--- config.mk ---
export PLATFORM = ihp-sg13g2
export DESIGN_NAME = vga_scanout
export DESIGN_NICKNAME = d
export VERILOG_FILES = /design/src/rtl/vga_scanout.sv
export SDC_FILE = /design/constraint.sdc
export NUM_CORES = 1
export LEC_CHECK = 0
export BUFFER_PORTS_ARGS = -buffer_cell sg13g2_buf_2
export CORE_MARGIN = 30
export CORE_UTILIZATION = 55
export DETAILED_ROUTE_END_ITERATION = 6
export PLACE_DENSITY = 0.93
export SETUP_SLACK_MARGIN = 0.05
export SYNTH_ARGS = -nofsm -noshare
export SYNTH_HDL_FRONTEND = slang
export SYNTH_SLANG_ARGS = --single-unit
--- constraint.sdc ---
create_clock -name pixel_clk -period 3.8 [get_ports pixel_clk]
set_clock_uncertainty 0.05 [all_clocks]
set_input_delay 0.57 -clock pixel_clk [delete_from_list [all_inputs] [get_ports pixel_clk]]
set_output_delay 0.57 -clock pixel_clk [all_outputs]
set_load 0.02 [all_outputs]
--- src/rtl/vga_scanout.sv ---
`default_nettype none
// ============================================================================
//  Module   : vga_scanout
//  Purpose  : VGA raster timing generator and scan-out stage. Presents the
//             raster position to the renderer, takes its 1-bit pixel back
//             PIXEL_LATENCY cycles later, and drives sync plus 12-bit RGB to
//             the connector with blanking and sync re-aligned to that pixel.
//             Also emits a once-per-frame vblank_start tick for game logic.
//  Ports    : pixel_clk     in   pixel clock (25.175 MHz nominal)
//             rst           in   synchronous reset, active-high
//             pixel         in   renderer output, 1 = lit
//             test_mode     in   checkerboard select (VGA_TEST_PATTERN_EN only)
//             vga_x/vga_y   out  12-bit raster counters (not clamped)
//             vga_hs/vga_vs out  active-low sync
//             vga_r/g/b     out  4-bit colour channels
//             vblank_start  out  one-cycle pulse at start of vertical blank
//  Options  : define VGA_TEST_PATTERN_EN to add the test_mode port and the
//             16-pixel checkerboard generator.
//  Revision : 1.0  initial release
// ============================================================================
module vga_scanout #(
    parameter int H_ACTIVE      = 640,
    parameter int H_FP          = 16,
    parameter int H_SYNC        = 96,
    parameter int H_BP          = 48,
    parameter int V_ACTIVE      = 480,
    parameter int V_FP          = 10,
    parameter int V_SYNC        = 2,
    parameter int V_BP          = 33,
    parameter int PIXEL_LATENCY = 1
) (
    input  logic        pixel_clk,
    input  logic        rst,
    input  logic        pixel,
`ifdef VGA_TEST_PATTERN_EN
    input  logic        test_mode,
`endif
    output logic [11:0] vga_x,
    output logic [11:0] vga_y,
    output logic        vga_hs,
    output logic        vga_vs,
    output logic [3:0]  vga_r,
    output logic [3:0]  vga_g,
    output logic [3:0]  vga_b,
    output logic        vblank_start
);

    localparam int          c_h_total    = H_ACTIVE + H_FP + H_SYNC + H_BP;
    localparam int          c_v_total    = V_ACTIVE + V_FP + V_SYNC + V_BP;
    localparam logic [11:0] c_h_last     = 12'(c_h_total - 1);
    localparam logic [11:0] c_v_last     = 12'(c_v_total - 1);
    localparam logic [11:0] c_h_active   = 12'(H_ACTIVE);
    localparam logic [11:0] c_v_active   = 12'(V_ACTIVE);
    localparam logic [11:0] c_hs_first   = 12'(H_ACTIVE + H_FP);
    localparam logic [11:0] c_hs_last    = 12'(H_ACTIVE + H_FP + H_SYNC - 1);
    localparam logic [11:0] c_vs_first   = 12'(V_ACTIVE + V_FP);
    localparam logic [11:0] c_vs_last    = 12'(V_ACTIVE + V_FP + V_SYNC - 1);
    localparam int          c_dly_top    = PIXEL_LATENCY - 1;

    // Raster counters
    logic [11:0] r_h_cnt;
    logic [11:0] r_v_cnt;

    // Stage-0 timing decoded from the counters
    logic        w_h_wrap;
    logic        w_v_wrap;
    logic        w_active0;
    logic        w_hs0;
    logic        w_vs0;

    // Alignment delay line; index 0 is the newest entry
    logic [c_dly_top:0] r_active_dly;
    logic [c_dly_top:0] r_hs_dly;
    logic [c_dly_top:0] r_vs_dly;

    // Output register
    logic        w_lit;
    logic        r_hs;
    logic        r_vs;
    logic [11:0] r_rgb;
    logic        r_vblank;

    assign w_h_wrap  = (r_h_cnt == c_h_last);
    assign w_v_wrap  = (r_v_cnt == c_v_last);
    assign w_active0 = (r_h_cnt < c_h_active) && (r_v_cnt < c_v_active);
    assign w_hs0     = !((r_h_cnt >= c_hs_first) && (r_h_cnt <= c_hs_last));
    // vsync is decoded from the line counter only, so it spans whole lines
    assign w_vs0     = !((r_v_cnt >= c_vs_first) && (r_v_cnt <= c_vs_last));

    always_ff @(posedge pixel_clk) begin
        if (rst) begin
            r_h_cnt <= '0;
            r_v_cnt <= '0;
        end else if (w_h_wrap) begin
            r_h_cnt <= '0;
            r_v_cnt <= w_v_wrap ? 12'd0 : r_v_cnt + 12'd1;
        end else begin
            r_h_cnt <= r_h_cnt + 12'd1;
        end
    end

    // Delays blanking/sync by the renderer latency so they line up with the
    // pixel that belongs to the same coordinates. Reset fills it with the
    // idle (blanked, sync inactive) state so no stale sync leaks out.
    always_ff @(posedge pixel_clk) begin
        if (rst) begin
            r_active_dly <= '0;
            r_hs_dly     <= '1;
            r_vs_dly     <= '1;
        end else begin
            r_active_dly[0] <= w_active0;
            r_hs_dly[0]     <= w_hs0;
            r_vs_dly[0]     <= w_vs0;
            for (int i = 1; i < PIXEL_LATENCY; i++) begin
                r_active_dly[i] <= r_active_dly[i-1];
                r_hs_dly[i]     <= r_hs_dly[i-1];
                r_vs_dly[i]     <= r_vs_dly[i-1];
            end
        end
    end

`ifdef VGA_TEST_PATTERN_EN
    // The checkerboard only needs bit 4 of each coordinate, so only that bit
    // travels down the delay line.
    logic [c_dly_top:0] r_x4_dly;
    logic [c_dly_top:0] r_y4_dly;

    always_ff @(posedge pixel_clk) begin
        if (rst) begin
            r_x4_dly <= '0;
            r_y4_dly <= '0;
        end else begin
            r_x4_dly[0] <= r_h_cnt[4];
            r_y4_dly[0] <= r_v_cnt[4];
            for (int i = 1; i < PIXEL_LATENCY; i++) begin
                r_x4_dly[i] <= r_x4_dly[i-1];
                r_y4_dly[i] <= r_y4_dly[i-1];
            end
        end
    end

    assign w_lit = test_mode ? (r_x4_dly[c_dly_top] ^ r_y4_dly[c_dly_top]) : pixel;
`else
    assign w_lit = pixel;
`endif

    always_ff @(posedge pixel_clk) begin
        if (rst) begin
            r_hs     <= 1'b1;
            r_vs     <= 1'b1;
            r_rgb    <= 12'h000;
            r_vblank <= 1'b0;
        end else begin
            r_hs     <= r_hs_dly[c_dly_top];
            r_vs     <= r_vs_dly[c_dly_top];
            // Gating by the delayed active flag keeps garbage on pixel during
            // blanking away from the DAC.
            r_rgb    <= (r_active_dly[c_dly_top] && w_lit) ? 12'hFFF : 12'h000;
            // Taken straight from the counters: game logic wants the earliest
            // notice of blanking, not the pin-aligned one.
            r_vblank <= (r_h_cnt == 12'd0) && (r_v_cnt == c_v_active);
        end
    end

    assign vga_x        = r_h_cnt;
    assign vga_y        = r_v_cnt;
    assign vga_hs       = r_hs;
    assign vga_vs       = r_vs;
    assign vga_r        = r_rgb[11:8];
    assign vga_g        = r_rgb[7:4];
    assign vga_b        = r_rgb[3:0];
    assign vblank_start = r_vblank;

endmodule
`default_nettype wire

======== Word level (Yosys, flattened, before mapping) ========
Cells that the tools add are included.
W data, S select, Z words.
word-level totals
  word-level logic and storage cells ...... 31
  register bits ........................... 42
  bits of input ports ..................... 3
operators by class
  equal/unequal tests ..................... 3
  mux-type cells .......................... 2
  $lt $le $gt $ge ......................... 6
  add/sub/neg operators ................... 2
  reductions and logical operators ........ 9
operators with widths
  cell                     count
  $add A12 B1 Y12 const B  2
  $eq A12 B10 Y1 const B   2
  $mux W12                 2
  $eq A12 B9 Y1 const B    1
  $ge A12 B10 Y1 const B   1
  $ge A12 B9 Y1 const B    1
  $le A12 B10 Y1 const B   1
  $le A12 B9 Y1 const B    1
  $logic_not A12 Y1        1
  $lt A12 B10 Y1 const B   1
  $lt A12 B9 Y1 const B    1
  $logic_and A1 B1 Y1      5
  $logic_not A1 Y1         2
  $reduce_or A2 Y1         1

======== Longest topological paths before layout ========
Gate-level depths: netlist of the first run.
  depth in word-level cells ............... 3
  mapped depth ............................ 6
  gate-level depth less buffers ........... 4

======== Worst setup path after synthesis of the first run ========
Ideal clock, no wire load.
  path type ............................... register to register
  start point ............................. register r_h_cnt[5] (netlist: vga_x[5])
  end point ............................... register r_v_cnt[11] (netlist: vga_y[11])
  stages on the path, launching flop included .. 6
  setup time .............................. 122 ps
  required time ........................... 3628 ps
  arrival time ............................ 1164 ps
  period minus slack after synthesis ...... 1335 ps
  path slack .............................. 2465 ps
  cells stage by stage .................... dfrbpq_1 -> buf_8 -> or4_1 -> nor4_2 -> and4_1 -> mux2_1
on the way
  longest elaborated chain between the ends .. 1
RTL lines
  what                    RTL line  RTL
  from (decl)             61        logic [11:0] r_h_cnt;
  from (signal assigned)  98        r_h_cnt <= r_h_cnt + 12'd1;
  $eq A12 B10 Y1          83        assign w_h_wrap = (r_h_cnt == c_h_last);
  to (signal assigned)    96        r_v_cnt <= w_v_wrap ? 12'd0 : r_v_cnt + 12'd1;
  to (decl)               62        logic [11:0] r_v_cnt;
No other way between the ends.
A chain may end at the register's enable or synchronous reset.

======== Worst setup path after layout of the first run ========
  start point ............................. register r_h_cnt[0] (netlist: vga_x[0])
  end point ............................... register r_v_cnt[11] (netlist: vga_y[11])
Same word-level chain as after synthesis.

==> results of run 1 <==
synth_stat cells:
cell,count
buf_1,15
or2_1,2
nor2b_1,7
and3_1,4
xor2_1,4
and4_1,4
a22oi_1,2
mux2_1,5
nand2_1,8
nand4_1,6
tiehi,1
nor4_2,1
nand3b_1,4
dfrbpq_1,31
nor3_1,8
nand2b_1,1
o21ai_1,3
xnor2_1,7
and2_1,2
buf_2,1
nand3_1,7
nor4_1,8
or4_1,3
inv_1,6
or3_1,2
nor3_2,1
buf_8,1
nor2_1,23
a21oi_1,7
layout make-up:
class | instances | area, µm²
fillers | 257 | 1650
clock buffers | 9 | 131
inverters | 6 | 32.7
flip-flops and latches | 31 | 1520
clock inverters | 1 | 5.44
tie cells | 31 | 225
multi-input cells | 119 | 1250
repair buffers | 49 | 430
final timing paths:
path,endpoint,slack [ns],cells past startpoint
setup / recovery,vga_y[11]$_SDFFE_PP0P_,2.16,4
hold / removal,r_rgb[10]$_SDFF_PP0_,0.22,2
setup reg to reg,vga_y[11]$_SDFFE_PP0P_,2.16,4
hold reg to reg,r_rgb[10]$_SDFF_PP0_,0.22,2
kinds of logic (layout without fill, tap and decap cells):
family | Yosys count | count (layout) | share of synthesized area (%)
multiplexers | 5 | 5 | 3.07
AO/OA/AOI/OAI | 12 | 12 | 3.81
XOR/XNOR | 11 | 11 | 5.41
flip-flops | 31 | 31 | 51.4
AND/OR/NAND/NOR | 91 | 91 | 30.1
other | 1 | 31 | 0.246
buffers and inverters | 23 | 65 | 5.90
through the flow:
step,instance area [µm²],hold WS [ns]
2_1_floorplan,3170,0.189
3_3_place_gp,3460,0.194
3_5_place_dp,3460,0.204
4_1_cts,3590,0.215
5_1_grt,3590,0.235
6_report,3590,0.216
power breakdown:
part	switching [W]	internal (W)	total, W
registers	0.00000496	0.000441	0.000446
clock network	0.0000716	0.0000870	0.000159
logic	0.0000199	0.0000115	0.0000315
total	0.0000965	0.000540	0.000636
routing by layer:
layer	GRT usage [%]	routed length [µm]
Metal5	0	0
Metal4	0	75
Metal3	6.69	2430
Metal2	12.1	3180
worst min-delay path: stages, from the launching register on:
cell and delay [ns]:
dfrbpq_1 0.17, nand2_1 0.03, nor2_1 0.03
==> results.json, run 1 <==
{
  "required_ns": 3.85,
  "hp-class": "reg -> reg",
  "r2r-start": "vga_x[0]$_SDFF_PP0_",
  "max_freq_ghz": 0.611,
  "postSynthCellCount": 174,
  "path_clk_slew_ns": 0.03,
  "ctsHtreeMaxLevel": 3,
  "syn_to_final_growth_pct": 21.8,
  "drtAntennaViolNets": 0,
  "initial_core_util_pct": 56.3,
  "startpoint": "vga_x[0]$_SDFF_PP0_",
  "grt_max_degree": 9,
  "total_leakage_power_nw": 120,
  "grt_pass1_vias": 1348,
  "num_antenna_cells": 0,
  "dp.cells": 236,
  "ys_ff_latch": 31,
  "final_cell_mix": "41 x buf_2, 31 x dfrbpq_1, 31 x tiehi",
  "postCtsSetupBuffers": 0,
  "final_cells": 246,
  "setup_tns_ns": 0,
  "drc_errors": 0,
  "synth_top_area_share_pct": 51.4,
  "die_w_um": 133,
  "crit_chain": "nand4_1 -> nor4_2 -> and4_1 -> mux2_1",
  "rows": 19,
  "critPathTopFamily": "simple AND/OR/NAND/NOR gates",
  "via_per_inst": 5.53,
  "yosysTopAreaCell": "dfrbpq_1",
  "antenna_found_initial": 0,
  "final_nets": 250,
  "path_max_fanout": 8,
  "outcome": "complete, no violations",
  "drv_fanout": 0,
  "total_power_w": 0.000636,
  "cp-end-kind": "flip-flop",
  "criticalPathCategory": "reg -> reg",
  "yosysUniqueCellTypes": 29,
  "avgSynthCellArea_um2": 17.0,
  "dp_hpwl_um": 4540,
  "setup_slack_ns": 2.16,
  "grt_overflow": 0,
  "vias": 1360,
  "slew_violations": 0,
  "yosys_warnings": 1,
  "hold_violations": 0,
  "die_area_mm2": 0.0178,
  "tightestPinTransition_ns": 0.420,
  "pre_cts_ws_ns": 2.20,
  "syn_area_mm2": 0.00295,
  "wl_per_cell_um": 23.1,
  "arrival_ns": 1.69,
  "cts_root_buffer": "buf_4",
  "grt_usage_pct": 4.55,
  "final_common_cell": "buf_2",
  "die_y_um": 133,
  "startpoint_type": "flip-flop",
  "synth_area_leaders": "dfrbpq_1 51%, nor2_1 5.7%, buf_1 3.7%",
  "core_mm2": 0.00524,
  "crit_slowest_cell": "nor4_2",
  "max_slew_margin_pct": 83.2,
  "io_buffers": 41,
  "cts_tree": "built",
  "cts.sinks": 31,
  "fin_crit_sh_pct": 43.1,
  "ioPinCount": 42,
  "drt_iter0_drc": 77,
  "ctsLongestPathBuffers": 2,
  "gp_congestion": 0.602,
  "cts-buffers-inserted": 9,
  "max-vdd-ir-drop_v": 0.00137,
  "rsz0062_at_grt": "no",
  "grt_pass1_wl_um": 8700,
  "cts_hold_buf": 0,
  "period_needed_ns": 1.64,
  "p_per_area_mw_per_mm2": 177,
  "final_util_pct": 68.6,
  "drive_gt1_share_pct": 21.1,
  "cts_resized": 0,
  "wl_um": 5690,
  "cap_violations": 0,
  "first_pass_iters": 4,
  "path_buf_inv": 0,
  "crit_path_max_incr_delay_ns": 0.42,
  "setup_viol": 0,
  "min_from": "r_active_dly$_SDFF_PP0_",
  "taps": 0,
  "yosysSeqAreaShare_pct": 51.4,
  "insertion_delay_ns": 0.22
}
(Power assumes the default switching activity.)
==> run 2, diff against run 1 <==
--- a/config.mk
+++ b/config.mk
@@ -7,9 +7,9 @@
 export LEC_CHECK = 0
 export BUFFER_PORTS_ARGS = -buffer_cell sg13g2_buf_2
 export CORE_MARGIN = 30
-export CORE_UTILIZATION = 55
+export CORE_UTILIZATION = 49
 export DETAILED_ROUTE_END_ITERATION = 6
-export PLACE_DENSITY = 0.93
+export PLACE_DENSITY = 0.88
 export SETUP_SLACK_MARGIN = 0.05
 export SYNTH_ARGS = -nofsm -noshare
 export SYNTH_HDL_FRONTEND = slang
==> constraint.sdc (replaced) <==
create_clock -name pixel_clk -period 1.3 [get_ports pixel_clk]
set_clock_uncertainty 0.05 [all_clocks]
set_input_delay 0.195 -clock pixel_clk [delete_from_list [all_inputs] [get_ports pixel_clk]]
set_output_delay 0.195 -clock pixel_clk [all_outputs]
set_load 0.02 [all_outputs]
==> run 2 against run 1 <==
Net effect: hold slack lost 0.14 ns; setup slack lost 2.1 ns; highest routed layer unchanged; first-iteration DRC count shrank 3.9%; count of clock-buffer cells in the layout grew 6; register-to-register slack lost 2.1 ns; largest power group unchanged.
==> results.json, run 2 (synthesis gave the netlist of run 1 again) <==
{
  "final_common_cell": "buf_2",
  "max-vdd-ir-drop_v": 0.00501,
  "drtAntennaViolNets": 0,
  "max_freq_ghz": 0.824,
  "crit_top_cell": "or4_1",
  "via_per_inst": 5.38,
  "crit_chain": "or4_1 -> or4_1 -> nor4_1 -> mux2_1",
  "swShare_pct": 16.3,
  "outcome": "complete, no violations",
  "ctsHtreeMaxLevel": 3,
  "grt_overflow": 0,
  "wl_metal2_um": 3350,
  "ctsLongestPathBuffers": 2,
  "die_y_um": 138,
  "initial_core_util_pct": 50.5,
  "total_leakage_power_nw": 147,
  "tightestPinTransition_ns": 0.274,
  "timing.rr.end": "vga_y[8]$_SDFFE_PP0P_",
  "max_slew_margin_pct": 89.1,
  "grt_pass1_wl_um": 9240,
  "reg2reg_slack_ns": 0.09,
  "comb_power_share_pct": 5.5,
  "cts_tree": "built",
  "wl_metal4_um": 150,
  "taps": 0,
  "ioPinCount": 42,
  "gp_congestion": 0.573,
  "wl_um": 6210,
  "cts_root_buffer": "buf_4",
  "grt_pass1_vias": 1389,
  "drv_fanout": 0,
  "path_max_fanout": 3,
  "p_per_area_mw_per_mm2": 509,
  "die_area_mm2": 0.0189,
  "period_needed_ns": 1.21,
  "hold_violations": 0,
  "io_buffers": 41,
  "antenna_found_initial": 0,
  "drive_gt1_share_pct": 23.7,
  "cap_violations": 0,
  "first_pass_iters": 4,
  "power.internal_w": 0.00164,
  "crit_slowest_cell": "or4_1",
  "final_util_pct": 65.7,
  "crit_path_max_incr_delay_ns": 0.23,
  "required_ns": 1.35,
  "critical_path.endpoint": "vga_y[8]$_SDFFE_PP0P_",
  "setup_viol": 0,
  "r2r-start": "vga_x[11]$_SDFF_PP0_",
  "wl_metal3_um": 2710,
  "die_w_um": 138,
  "reg2reg_depth": 4,
  "p_switching_w": 0.000320,
  "fin_crit_sh_pct": 93.4,
  "top_layer_used": "Metal4",
  "arrival_ns": 1.27,
  "grt_max_degree": 9,
  "startpoint_type": "flip-flop",
  "cp-end-kind": "flip-flop",
  "drt_iter0_drc": 74,
  "dp_hpwl_um": 4820,
  "drc_errors": 0,
  "nFillCells": 289,
  "dp.cells": 253,
  "final_nets": 272,
  "final_cell_mix": "42 x buf_2, 33 x buf_1, 31 x tiehi",
  "power_frac_clock_pct": 28.1,
  "num_antenna_cells": 0,
  "path_clk_slew_ns": 0.04,
  "core_mm2": 0.00584,
  "rsz0062_at_grt": "yes",
  "hp-class": "in -> reg",
  "hold_ws_ns": 0.0723,
  "seq_power_share_pct": 66.4,
  "vias": 1473,
  "setup_tns_ns": 0,
  "slew_violations": 0,
  "wl_per_cell_um": 22.7,
  "cts-buffers-inserted": 9,
  "final_cells": 274,
  "grt_usage_pct": 4.39,
  "rows": 20,
  "criticalPathCategory": "reg -> reg",
  "cts.sinks": 31,
  "cts_hold_buf": 0,
  "insertion_delay_ns": 0.22,
  "syn_to_final_growth_pct": 30.1,
  "startpoint": "vga_x[11]$_SDFF_PP0_"
}
-- run 2: cell types whose count changed in the layout (fill, tap and decap cells not counted), sizes merged --
cell / delta
buf: +28
-- run 2: timing repair --
action	CTS	global route
resized for setup	0	5
hold endpoints to repair	0	0
endpoints found under the setup margin	0	10
setup buffers	0	5
-- run 2: how the worst min path moves through the flow --
stage / startpoint / endpoint / slack, ns / depth (start not counted)
2_1_floorplan: r_active_dly$_SDFF_PP0_ / r_rgb[10]$_SDFF_PP0_ / 0.19 / 2
3_3_place_gp: r_active_dly$_SDFF_PP0_ / r_rgb[10]$_SDFF_PP0_ / 0.19 / 2
3_5_place_dp: r_active_dly$_SDFF_PP0_ / r_rgb[10]$_SDFF_PP0_ / 0.20 / 2
4_1_cts: pixel / r_rgb[10]$_SDFF_PP0_ / 0.06 / 3
5_1_grt: pixel / r_rgb[10]$_SDFF_PP0_ / 0.05 / 3
6_report: pixel / r_rgb[10]$_SDFF_PP0_ / 0.07 / 3
-- run 2: per-stage QoR --
| stage | setup WS (ns) | total power [W] | cell area [µm²] |
|---|---|---|---|
| floorplan | 0.0601 | 0.00138 | 3190 |
| global placement | 0.0973 | 0.00141 | 3600 |
| detailed placement | 0.0705 | 0.00142 | 3600 |
| CTS | 0.0604 | 0.00196 | 3780 |
| global route | 0.0408 | 0.00202 | 3840 |
| finish | 0.0863 | 0.00196 | 3840 |
-- run 2: cell type report --
class                           instances  area, µm²  area share, %
Sequential cell                        31       1530           40.0
Multi-Input combinational cell        119       1250           32.6
Timing Repair Buffer                   71        615           16.0
Tie cell                               31        225           5.86
Clock buffer                           15        174           4.54
Inverter                                6       32.7          0.851
Clock inverter                          1       5.44          0.142
-- run 2: power by group through the flow --
stage                     Sequential (W)  Combinational (W)  Clock (W)
after floorplan                  0.00133          0.0000528          0
after global placement           0.00131           0.000103          0
after detailed placement         0.00131           0.000105          0
after CTS                        0.00130           0.000105   0.000561
after global routing             0.00130           0.000118   0.000606
final                            0.00130           0.000107   0.000550
-- run 2: per-layer routing --
| layer | vias to the layer above | track usage (%) |
|---|---|---|
| Metal1 | 788 | - |
| Metal2 | 656 | 11.5 |
| Metal3 | 29 | 6.62 |
| Metal4 | 0 | 0 |
| Metal5 | - | 0 |
-- run 2: critical path: cells and delay by family, from the launching register on --
family / cells / cell delay (ns)
multiplexers: 1 / 0.20
AND/OR/NAND/NOR: 3 / 0.66
flip-flops: 1 / 0.18
==> run 3, diff against run 2 <==
--- a/config.mk
+++ b/config.mk
@@ -5,7 +5,7 @@
 export SDC_FILE = /design/constraint.sdc
 export NUM_CORES = 1
 export LEC_CHECK = 0
-export BUFFER_PORTS_ARGS = -buffer_cell sg13g2_buf_2
+export BUFFER_PORTS_ARGS = -buffer_cell sg13g2_buf_4
 export CORE_MARGIN = 30
 export CORE_UTILIZATION = 49
 export DETAILED_ROUTE_END_ITERATION = 6
==> run 3 against run 2 <==
Net effect: die area unchanged; register-to-register slack about the same; largest cell class unchanged; critical path depth increased by 2; largest power group unchanged; clock power decreased by 1%; final cell count increased by 0.73%; critical endpoint is now vga_y[11]$_SDFFE_PP0P_; design area increased by 6.0%; sequential share of layout area decreased by 2.3 points.
==> results.json, run 3 (synthesis gave the netlist of run 1 again) <==
{
  "outcome": "complete, no violations",
  "final_cell_mix": "51 x buf_4, 35 x buf_1, 31 x tiehi",
  "final_area_mm2": 0.00407,
  "crit_slowest_cell": "dfrbpq_2",
  "path_clk_slew_ns": 0.04,
  "final_common_cell": "buf_4",
  "ioPinCount": 42,
  "period_needed_ns": 1.23,
  "cts-buffers-inserted": 9,
  "path_max_fanout": 4,
  "nFillCells": 283,
  "grt_pass1_wl_um": 9580,
  "multi_input_area_mm2": 0.00126,
  "antenna_found_initial": 0,
  "drv_fanout": 0,
  "die_area_mm2": 0.0189,
  "vias": 1431,
  "seq_area_mm2": 0.00153,
  "fin_crit_sh_pct": 94.4,
  "die_w_um": 138,
  "gp_congestion": 0.570,
  "final_cells": 276,
  "grt_usage_pct": 4.56,
  "ctsHtreeMaxLevel": 3,
  "via_per_inst": 5.18,
  "ctsLongestPathBuffers": 2,
  "max_slew_margin_pct": 88.6,
  "p_switching_w": 0.000317,
  "dp_hpwl_um": 5030,
  "cap_violations": 0,
  "drtAntennaViolNets": 0,
  "max_freq_ghz": 0.815,
  "wl_per_cell_um": 23.0,
  "seq_power_share_pct": 66.0,
  "setup_viol": 0,
  "rows": 20,
  "cts_hold_buf": 0,
  "arrival_ns": 1.29,
  "power.internal_w": 0.00165,
  "power_frac_clock_pct": 27.6,
  "grt_max_degree": 9,
  "drc_errors": 0,
  "criticalPathCategory": "reg -> reg",
  "drive_gt1_share_pct": 23.6,
  "max-vdd-ir-drop_v": 0.00254,
  "io_buffers": 41,
  "setup_tns_ns": 0,
  "wl_um": 6340,
  "tightestPinTransition_ns": 0.285,
  "cts.sinks": 31,
  "taps": 0,
  "pre_cts_ws_ns": 0.0721,
  "rsz0062_at_grt": "yes",
  "grt_overflow": 0,
  "syn_to_final_growth_pct": 37.9,
  "first_pass_iters": 4,
  "core_mm2": 0.00584,
  "p_per_area_mw_per_mm2": 483,
  "required_ns": 1.36,
  "hp-class": "in -> reg",
  "cts_root_buffer": "buf_4",
  "cts_tree": "built",
  "num_antenna_cells": 0,
  "slew_violations": 0,
  "dp.cells": 255,
  "placed_area_mm2": 0.00384,
  "startpoint_type": "flip-flop",
  "setup_slack_ns": 0.0728,
  "hold_violations": 0,
  "insertion_delay_ns": 0.22,
  "comb_power_share_pct": 6.4,
  "drt_iter0_drc": 103,
  "swShare_pct": 16.1,
  "crit_path_max_incr_delay_ns": 0.19,
  "die_y_um": 138,
  "final_nets": 274,
  "grt_pass1_vias": 1395,
  "initial_core_util_pct": 50.5,
  "cp-end-kind": "flip-flop",
  "total_leakage_power_nw": 137,
  "crit_chain": "nand4_1 -> buf_1 -> nor4_2 -> buf_2 -> and4_1 -> mux2_1"
}
[run 3: cell types whose count changed in the layout (fill, tap and decap cells not counted)]
cell | previous run | this run
nor4_1 | 8 | 7
dfrbpq_1 | 22 | 23
buf_2 | 42 | 2
buf_1 | 33 | 35
buf_4 | 10 | 51
nor4_2 | 1 | 2
buf_8 | 1 | 0
dfrbpq_2 | 9 | 8
[run 3: worst paths after layout]
| kind | startpoint | to | cells past startpoint | slack, ns |
|---|---|---|---|---|
| max reg2reg | vga_x[0]$_SDFF_PP0_ | vga_y[11]$_SDFFE_PP0P_ | 6 | 0.07 |
| min | rst | r_rgb[10]$_SDFF_PP0_ | 2 | 0.07 |
| min reg2reg | r_active_dly$_SDFF_PP0_ | r_rgb[10]$_SDFF_PP0_ | 2 | 0.21 |
| max | vga_x[0]$_SDFF_PP0_ | vga_y[11]$_SDFFE_PP0P_ | 6 | 0.07 |
[run 3: area by class of cell]
class / instances / area share (%)
Inverter: 6 / 0.802
Clock buffer: 15 / 4.28
Sequential cell: 31 / 37.7
Clock inverter: 1 / 0.134
Timing Repair Buffer: 73 / 20.6
Multi-Input combinational cell: 119 / 31.0
Tie cell: 31 / 5.53
[run 3: power by group through the flow]
stage	Combinational [W]	Clock [W]	Sequential, W
2_1_floorplan	0.0000528	0	0.00133
3_3_place_gp	0.000118	0	0.00131
3_5_place_dp	0.000120	0	0.00131
4_1_cts	0.000121	0.000557	0.00130
5_1_grt	0.000137	0.000595	0.00130
6_report	0.000125	0.000543	0.00130
[run 3: timing repair]
item / CTS / global route
resized for setup: 0 / 4
endpoints found under the setup margin: 0 / 15
setup buffers: 0 / 5
hold endpoints to repair: 0 / 0
[run 3: critical path: cells and delay by family, from the launching register on]
kind,cells,cell delay [ns]
buffers and inverters,2,0.26
muxes,1,0.15
and+or+nand+nor,3,0.46
DFF,1,0.19
[run 3: per-layer routing]
metal | track usage (%) | wire length [µm] | up-vias
Metal1 | - | - | 790
Metal2 | 12.2 | 3590 | 616
Metal3 | 6.71 | 2600 | 25
Metal4 | 0 | 139 | 0
Metal5 | 0 | 0 | -
[run 3: per-stage QoR]
step	power [W]	hold WS (ns)	util (%)
global placement	0.00143	0.193	65.7
CTS	0.00198	0.0610	68.7
floorplan	0.00138	0.189	-
global route	0.00203	0.0483	69.7
detailed placement	0.00143	0.198	65.7
finish	0.00197	0.0672	69.7
